[src/rtl/popcount_pkg.sv]
// Shared definitions for the serial population counter: FSM encoding and clog2 helper.
package popcount_pkg;

   typedef enum logic [1:0] {
      IDLE = 2'd0,
      RUN  = 2'd1,
      DONE = 2'd2
   } state_e;

   // Smallest r such that 2**r >= v; usable in constant expressions.
   function automatic int unsigned clog2(input int unsigned v);
      int unsigned r;
      r = 0;
      for (int i = 0; i < 32; i++) begin
         if ((64'(1) << i) < 64'(v)) begin
            r = 32'(i + 1);
         end
      end
      return r;
   endfunction

endpackage

[src/rtl/chunk_popcount.sv]
// Combinational population count of one CHUNK-bit slice.
module chunk_popcount
   import popcount_pkg::*;
#(
   parameter int unsigned CHUNK = 8
) (
   input  logic [CHUNK-1:0]              bits_i,
   output logic [clog2(CHUNK+1)-1:0]     count_c
);

   localparam int unsigned CW = clog2(CHUNK + 1);

   always_comb begin
      count_c = '0;
      for (int i = 0; i < int'(CHUNK); i++) begin
         count_c = count_c + CW'(bits_i[i]);
      end
   end

endmodule

[src/rtl/serial_population_counter.sv]
// Counts ones (mode=0) or zeros (mode=1) of a WIDTH-bit operand, CHUNK bits per clock.
module serial_population_counter
   import popcount_pkg::*;
#(
   parameter int unsigned WIDTH = 32,
   parameter int unsigned CHUNK = 8
) (
   input  logic                          clk,
   input  logic                          rst,
   input  logic                          start,
   input  logic                          mode,
   input  logic [WIDTH-1:0]              a,
   output logic                          busy,
   output logic                          done,
   output logic [clog2(WIDTH+1)-1:0]     Q
);

   localparam int unsigned QW    = clog2(WIDTH + 1);
   localparam int unsigned NBEAT = WIDTH / CHUNK;
   localparam int unsigned BW    = clog2(NBEAT + 1);
   localparam int unsigned CW    = clog2(CHUNK + 1);

   state_e             state_q, state_d;
   logic [WIDTH-1:0]   shift_q, shift_d;
   logic               mode_q,  mode_d;
   logic [QW-1:0]      acc_q,   acc_d;
   logic [QW-1:0]      q_q,     q_d;
   logic [BW-1:0]      beat_q,  beat_d;
   logic               busy_q,  busy_d;
   logic               done_q,  done_d;

   logic [CHUNK-1:0]   chunk_c;
   logic [CW-1:0]      chunk_cnt_c;
   logic [QW-1:0]      sum_c;

   // Counting zeros is counting ones of the inverted slice.
   assign chunk_c = mode_q ? ~shift_q[CHUNK-1:0] : shift_q[CHUNK-1:0];

   chunk_popcount #(
      .CHUNK (CHUNK)
   ) u_chunk (
      .bits_i  (chunk_c),
      .count_c (chunk_cnt_c)
   );

   assign sum_c = acc_q + QW'(chunk_cnt_c);

   always_comb begin
      state_d = state_q;
      shift_d = shift_q;
      mode_d  = mode_q;
      acc_d   = acc_q;
      q_d     = q_q;
      beat_d  = beat_q;
      busy_d  = 1'b0;
      done_d  = 1'b0;

      case (state_q)
         IDLE: begin
            if (start) begin
               shift_d = a;
               mode_d  = mode;
               acc_d   = '0;
               beat_d  = BW'(NBEAT);
               state_d = RUN;
            end
         end
         RUN: begin
            acc_d   = sum_c;
            shift_d = shift_q >> CHUNK;
            beat_d  = beat_q - BW'(1);
            if (beat_q == BW'(1)) begin
               q_d     = sum_c;
               state_d = DONE;
            end
         end
         DONE: begin
            state_d = IDLE;
         end
         default: begin
            state_d = IDLE;
         end
      endcase

      // Status flags are registered versions of the next-state decode.
      busy_d = (state_d == RUN);
      done_d = (state_d == DONE);
   end

   always_ff @(posedge clk) begin
      if (rst) begin
         state_q <= IDLE;
         shift_q <= '0;
         mode_q  <= 1'b0;
         acc_q   <= '0;
         q_q     <= '0;
         beat_q  <= '0;
         busy_q  <= 1'b0;
         done_q  <= 1'b0;
      end else begin
         state_q <= state_d;
         shift_q <= shift_d;
         mode_q  <= mode_d;
         acc_q   <= acc_d;
         q_q     <= q_d;
         beat_q  <= beat_d;
         busy_q  <= busy_d;
         done_q  <= done_d;
      end
   end

   assign busy = busy_q;
   assign done = done_q;
   assign Q    = q_q;

endmodule

[config.mk]
export PLATFORM = ihp-sg13g2
export DESIGN_NAME = serial_population_counter
export DESIGN_NICKNAME = d
export VERILOG_FILES = /design/src/rtl/popcount_pkg.sv /design/src/rtl/chunk_popcount.sv /design/src/rtl/serial_population_counter.sv
export SDC_FILE = /design/constraint.sdc
export NUM_CORES = 1
export LEC_CHECK = 0
export BUFFER_PORTS_ARGS = -buffer_cell sg13g2_buf_2
export CAP_MARGIN = 20
export CORE_UTILIZATION = 50
export CTS_CLUSTER_DIAMETER = 40
export CTS_CLUSTER_SIZE = 5
export DETAILED_ROUTE_END_ITERATION = 10
export GPL_ROUTABILITY_DRIVEN = 0
export PLACE_DENSITY_LB_ADDON = 0.25
export SYNTH_ARGS = -nofsm -noshare
export SYNTH_HDL_FRONTEND = slang
export SYNTH_SLANG_ARGS = --single-unit
[constraint.sdc]
create_clock -name clk -period 2.6 [get_ports clk]
set_input_delay 0.13 -clock clk [delete_from_list [all_inputs] [get_ports clk]]
set_output_delay 0.13 -clock clk [all_outputs]
set_load 0.03 [all_outputs]
Yosys cells after proc, flatten, opt, wreduce, memory -nomap -nowiden
Index checks and enable logic that the tools add are counted.

word-level totals
  register bits = 52
  input port bits = 36
  output and inout bits = 8
  logic and storage cells = 38

operators by class
  add/sub/neg operators = 9
  equal/unequal tests = 5
  multiplexer cells = 10
  bitwise logic cells = 1
  reduce and logical (&&, ||, !) cells = 5

operators by type and width
  cell                                                                   number
  32-bit one-hot mux with 2 select lines                                 1
  32-bit two-way mux                                                     1
  4-bit by 1-bit adder with 4-bit output                                 6
  6-bit one-hot mux with 2 select lines                                  1
  8-bit two-way mux                                                      1
  8-bit NOT                                                              1
  6-bit by 4-bit adder with 6-bit output                                 1
  6-bit two-way mux                                                      1
  3-bit one-hot mux with 2 select lines                                  1
  2-bit AND reduction                                                    3
  2-bit by 1-bit equality test with 1-bit output, second input constant  2
  2-bit two-way mux                                                      2
  2-bit one-hot mux with 2 select lines                                  1
  3-bit by 1-bit equality test with 1-bit output, second input constant  1
  3-bit two-way mux                                                      1
  3-bit by 1-bit subtractor with 3-bit output, second input constant     1
  1-bit by 1-bit adder with 2-bit output                                 1
  2-bit equality test, second input constant                             1
  2-bit logical NOT                                                      1
  2-bit inequality test, second input constant                           1
  2-bit nonzero test                                                     1

Logic depth before layout (Yosys ltp)
  depth after elaboration = 11
  depth in mapped cells = 11
  mapped depth without buffers = 9

Cells and area by module
From an unflattened synthesis, not the netlist that was laid out.

unflattened totals
  cell total of the unflattened synthesis = 343
  area, all modules = 5,344.8 µm²

modules (own cells, without submodules)
  module                     times used  cells an instance  area an instance (µm²)  seq. area each (µm²)
  serial_population_counter  1           293                4,771.4                 2,449.4
  chunk_popcount             1           50                 573.4                   0.0

Worst setup path before layout
No wires, ideal clock.

  path kind = register -> register
  start point = reg shift_q[4]
  end point = reg q_q[4], in the netlist Q[4]
  library setup time = 0.121 ns
  arrival = 1.586 ns
  required time = 2.479 ns
  path slack = 0.893 ns
  stages on the path, launching flop included = 11
  buffers on the path = 1
  clock period less this slack = 1.707 ns
  cell sequence = dfrbpq_1 > xnor2_1 > xnor2_1 > xnor2_1 > o21ai_1 > xor2_1 > o21ai_1 > buf_4 > a21oi_2 > and4_1 > nor3_2

on the way
  longest elaborated chain between the ends = 7

ends and longest elaborated chain
  item                                                      RTL line                          source
  from (decl)                                               serial_population_counter.sv:24   logic [WIDTH-1:0] shift_q, shift_d;
  from (signal assigned)                                    serial_population_counter.sv:102  shift_q <= shift_d;
  8-bit NOT                                                 serial_population_counter.sv:37   assign chunk_c = mode_q ? ~shift_q[CHUNK-1:0] : shift_q[CHUNK-1:0];
  8-bit two-way mux (*)                                     serial_population_counter.sv:37
  4-bit by 1-bit adder with 4-bit output (*) (4 in series)  chunk_popcount.sv:16              count_c = count_c + CW'(bits_i[i]);
  6-bit by 4-bit adder with 6-bit output (*)                serial_population_counter.sv:46   assign sum_c = acc_q + QW'(chunk_cnt_c);
  to (signal assigned)                                      serial_population_counter.sv:105  q_q <= q_d;
  to (decl)                                                 serial_population_counter.sv:27   logic [QW-1:0] q_q, q_d;

Every way passes the cells marked *; elsewhere a longest branch is shown, timed or not.
A chain may end at the register's enable or synchronous reset.

Worst setup path in the final report
  start point = reg shift_q[2]
  end point = reg q_q[5], in the netlist Q[5]

on the way
  longest elaborated chain between the ends = 9

ends and longest elaborated chain
  item                                                      RTL line
  8-bit NOT                                                 serial_population_counter.sv:37
  8-bit two-way mux (*)                                     serial_population_counter.sv:37
  4-bit by 1-bit adder with 4-bit output (*) (6 in series)  chunk_popcount.sv:16
  6-bit by 4-bit adder with 6-bit output (*)                serial_population_counter.sv:46

Marked as above.

==> qor.log <==
[power] VDD IR-drop max 2.711 mV
[synthesis] post-synthesis register bit count 50
[sta] worst-case clock skew 0.004101 ns
[synthesis] netlist area before placement 0.005089 mm^2
[global_route] Total GRT Usage 0.07442
[power] internal power consumption 1376 uW
[critical_path] Critical Path AT 2.36 ns
[critical_path] startpoint class of the critical path flop
[sta] time the final worst path needs with I/O delays and setup 2.234 ns
[power] Pwr Density 295.4 mW/mm^2
[critical_path] maximum fanout encountered on the critical timing path 8
[critical_path] Worst R2R Setup Slack 0.37 ns
[sta] transition at the pin with the smallest max-transition slack 0.3130 ns
[global_route] number of global-route vias before repair 2624
[layout] share of cells above drive strength 1 0.1326
[critical_path] type of the setup path with the least slack flop to flop
[clocking] number of sinks driven by the clock tree 50
[critical_path] total number of cells along the worst setup path 11
[die] tapcells inserted 0
[route] routed via count divided by cell count 5.782
[sta] worst relative slew slack 0.8752
[die] die extent in y 135.9 um
[die] num ports 44
[sta] final worst setup slack 0.3658 ns
[power] Sw Share 0.2276
[hold_path] launch point of the worst hold path a[31]
[clocking] count of cells resized by post-cts repair 0
[route] number of iterations in the first detailed-routing pass 4
[clocking] maximum count of clock buffers along a single path 2
[die] area inside the core boundary 0.009859 mm^2
[layout] most frequent cells in the layout 50 x dfrbpq_1, 50 x tiehi, 43 x buf_2, 41 x o21ai_1, 40 x inv_1
[global_route] maximum number of pins on one net before global-route repair 9
[power] Seq pwr share 0.640
[power] total net switching power 405.5 uW
[route] post-detailed-routing wire length 9332 um
[route] number of nets with antenna violations after routing 0
[critical_path] worst reg2reg endpoint Q[5]$_SDFFE_PP0P_
[power] clock network fraction of design power 0.173
[global_route] first-pass GRT wire length 15370 um
[clocking] CTS root buf buf_4
[die] die boundary width 135.9 um
[critical_path] Critical path destination Q[5]$_SDFFE_PP0P_
[sta] Hold Violations, Final 0
[synthesis] syn_area_per_cell 15.47 um^2
[critical_path] standard cell with the maximum stage delay on the critical path dfrbpq_1
[clocking] count of H-tree levels built during CTS 3
[synthesis] register area share after synthesis 0.4813
[clocking] clock slew at the register clock pins of the worst setup and hold paths 0.05 ns
[critical_path] max incr delay on CP 0.28 ns
[placed_design] Post-DP HPWL 7245 um
[critical_path] CP most frequent cell xnor2_1
[critical_path] worst-path cell chain xnor2_1 -> xnor2_1 -> xnor2_1 -> o21ai_1 -> xor2_1 -> o21ai_1 -> buf_1 -> a21oi_2 -> buf_1 -> and4_1 -> nor3_2
[sta] total count of max-transition violations in the final report 0
[clocking] number of buffers added to fix hold violations after cts 0
[layout] number of nets in the finished design 477
[placed_design] worst slack at placement 0.4396 ns
[status] status finished clean
[route] DRC violation total after the first TritonRoute iteration 188
[clocking] buffer count from post-CTS setup fixing 0
[clocking] TritonCTS clock tree done
[sta] Max Clock Freq 447.6 MHz
[critical_path] Worst R2R Start shift_q[2]$_SDFFE_PP0P_
[sta] Setup violations, final 0
[critical_path] crit path capture type flop
[route] DRC violations left 0
[placed_design] port bufs 43
[run] max-capacitance violation count 0
[route] via count 2573
[global_route] antenna violations before repair 0
[layout] area delta synth->final 18.54%
[sta] portion of the clock cycle consumed by the worst path in the final layout 0.8593
[power] leakage power summed over all cells 0.2606 uW
[power] part of the power in combinational logic 0.187
[sta] pins over their fanout limit 0
[die] effective utilization at floorplan 0.5162
[clocking] clock latency on the worst-skew pair 0.24 ns
[route] DR WL/cell 20.97 um
[die] overall die area 0.01847 mm^2
[synthesis] predominant post-synthesis flop cell dfrbpq_1
[layout] Layout fillers 547
[critical_path] startpoint of the most critical setup path shift_q[2]$_SDFFE_PP0P_
[critical_path] dominant delay contributor by cell family on the critical path XOR/XNOR gates
[die] std cell rows 26
[synthesis] post-synthesis cell count 329
[critical_path] critical path required time 2.72 ns
[hold_path] worst min-delay path category primary input to flop
[global_route] total congestion overflow after global routing 0
[sta] unrepaired setup endpoints after global routing false
[critical_path] Worst R2R Path Depth 11
[synthesis] Synth warnings 1
[critical_path] count of buffer and inverter cells on the critical path 2
[layout] count of inserted antenna diode cells 0
[sta] aggregate negative setup slack 0 ns
[synthesis] Cell variety after synth 31
[clocking] number of buffers inserted during clock tree synthesis 9
-- metrics by stage --
stage	hold slack [ns]	util	cell area [um^2]	instances	power, uW
after CTS	0.05383	0.6119	6033	445	1788
after global routing	0.03335	0.6119	6033	445	1867
after detailed placement	0.3003	0.5953	5870	430	1482
after floorplan	0.2358	-	5445	378	1399
final	0.06620	0.6119	6033	445	1782
after global placement	0.2945	0.5953	5870	430	1476
-- state kept, by name, summed over array words and instances (netlist names) --
signal,count
shift_q,32
beat_q,3
acc_q,6
Q,6
busy,1
state_q,1
mode_q,1
-- worst min-delay path by stage --
| stage | endpoint | cells past startpoint |
|---|---|---|
| after floorplan | mode_q$_SDFFE_PP0P_ | 2 |
| after global placement | shift_q[22]$_SDFFE_PP0P_ | 2 |
| after detailed placement | shift_q[21]$_SDFFE_PP0P_ | 2 |
| after CTS | shift_q[31]$_SDFFE_PP0P_ | 3 |
| after global routing | shift_q[31]$_SDFFE_PP0P_ | 3 |
| final | shift_q[31]$_SDFFE_PP0P_ | 3 |
-- layer usage --
layer	routed length (um)	vias up	global-route usage	part of all wire
Metal5	10	-	0	0.0011
Metal2	5141	1139	0.1943	0.55
Metal3	3999	57	0.1129	0.43
Metal1	-	1373	-	-
Metal4	181	4	0	0.019
-- synth_stat cells (9+ instances only) --
master / n / area share
a22oi_1: 13 / 0.028
buf_1: 20 / 0.029
dfrbpq_1: 50 / 0.48
nor2_1: 21 / 0.030
xnor2_1: 9 / 0.026
nand3_1: 15 / 0.027
nor3_1: 11 / 0.020
inv_1: 34 / 0.036
nand2_1: 27 / 0.039
a21oi_1: 15 / 0.027
a221oi_1: 27 / 0.077
nand2b_1: 11 / 0.020
o21ai_1: 41 / 0.073
-- power groups by stage --
stage | combinational (uW) | sequential, uW | clock (uW)
2_1_floorplan | 249 | 1150 | 0
3_3_place_gp | 323 | 1150 | 0
3_5_place_dp | 326 | 1160 | 0
4_1_cts | 331 | 1140 | 316
5_1_grt | 374 | 1150 | 348
6_report | 333 | 1140 | 308
-- cell families (layout without fill, tap and decap cells) --
family,after synthesis,in the layout,share of synthesized area
xor gates and xnor gates,14,14,0.03993
other,1,50,0.001426
DFF,50,50,0.4813
buffers and inverters,57,124,0.07523
AOI/OAI and AO/OA,100,100,0.2149
muxes,1,1,0.003565
and+or+nand+nor,106,106,0.1836
-- tightest hold or removal path: cells and delay by family --
family          cells  cell delay [ns]
simple gates        1             0.03
compound gates      1             0.06
buf+inv             1             0.06
-- layout make-up --
type	count	area (um^2)	share of cell area
Sequential cell	50	2449	0.4060
Multi-Input combinational cell	221	2250	0.3729
Timing Repair Buffer	75	622.3	0.1032
Tie cell	50	362.9	0.06015
Inverter	34	185.1	0.03068
Clock buffer	9	130.6	0.02165
Clock inverter	6	32.66	0.005414
(Power assumes the default switching activity.)
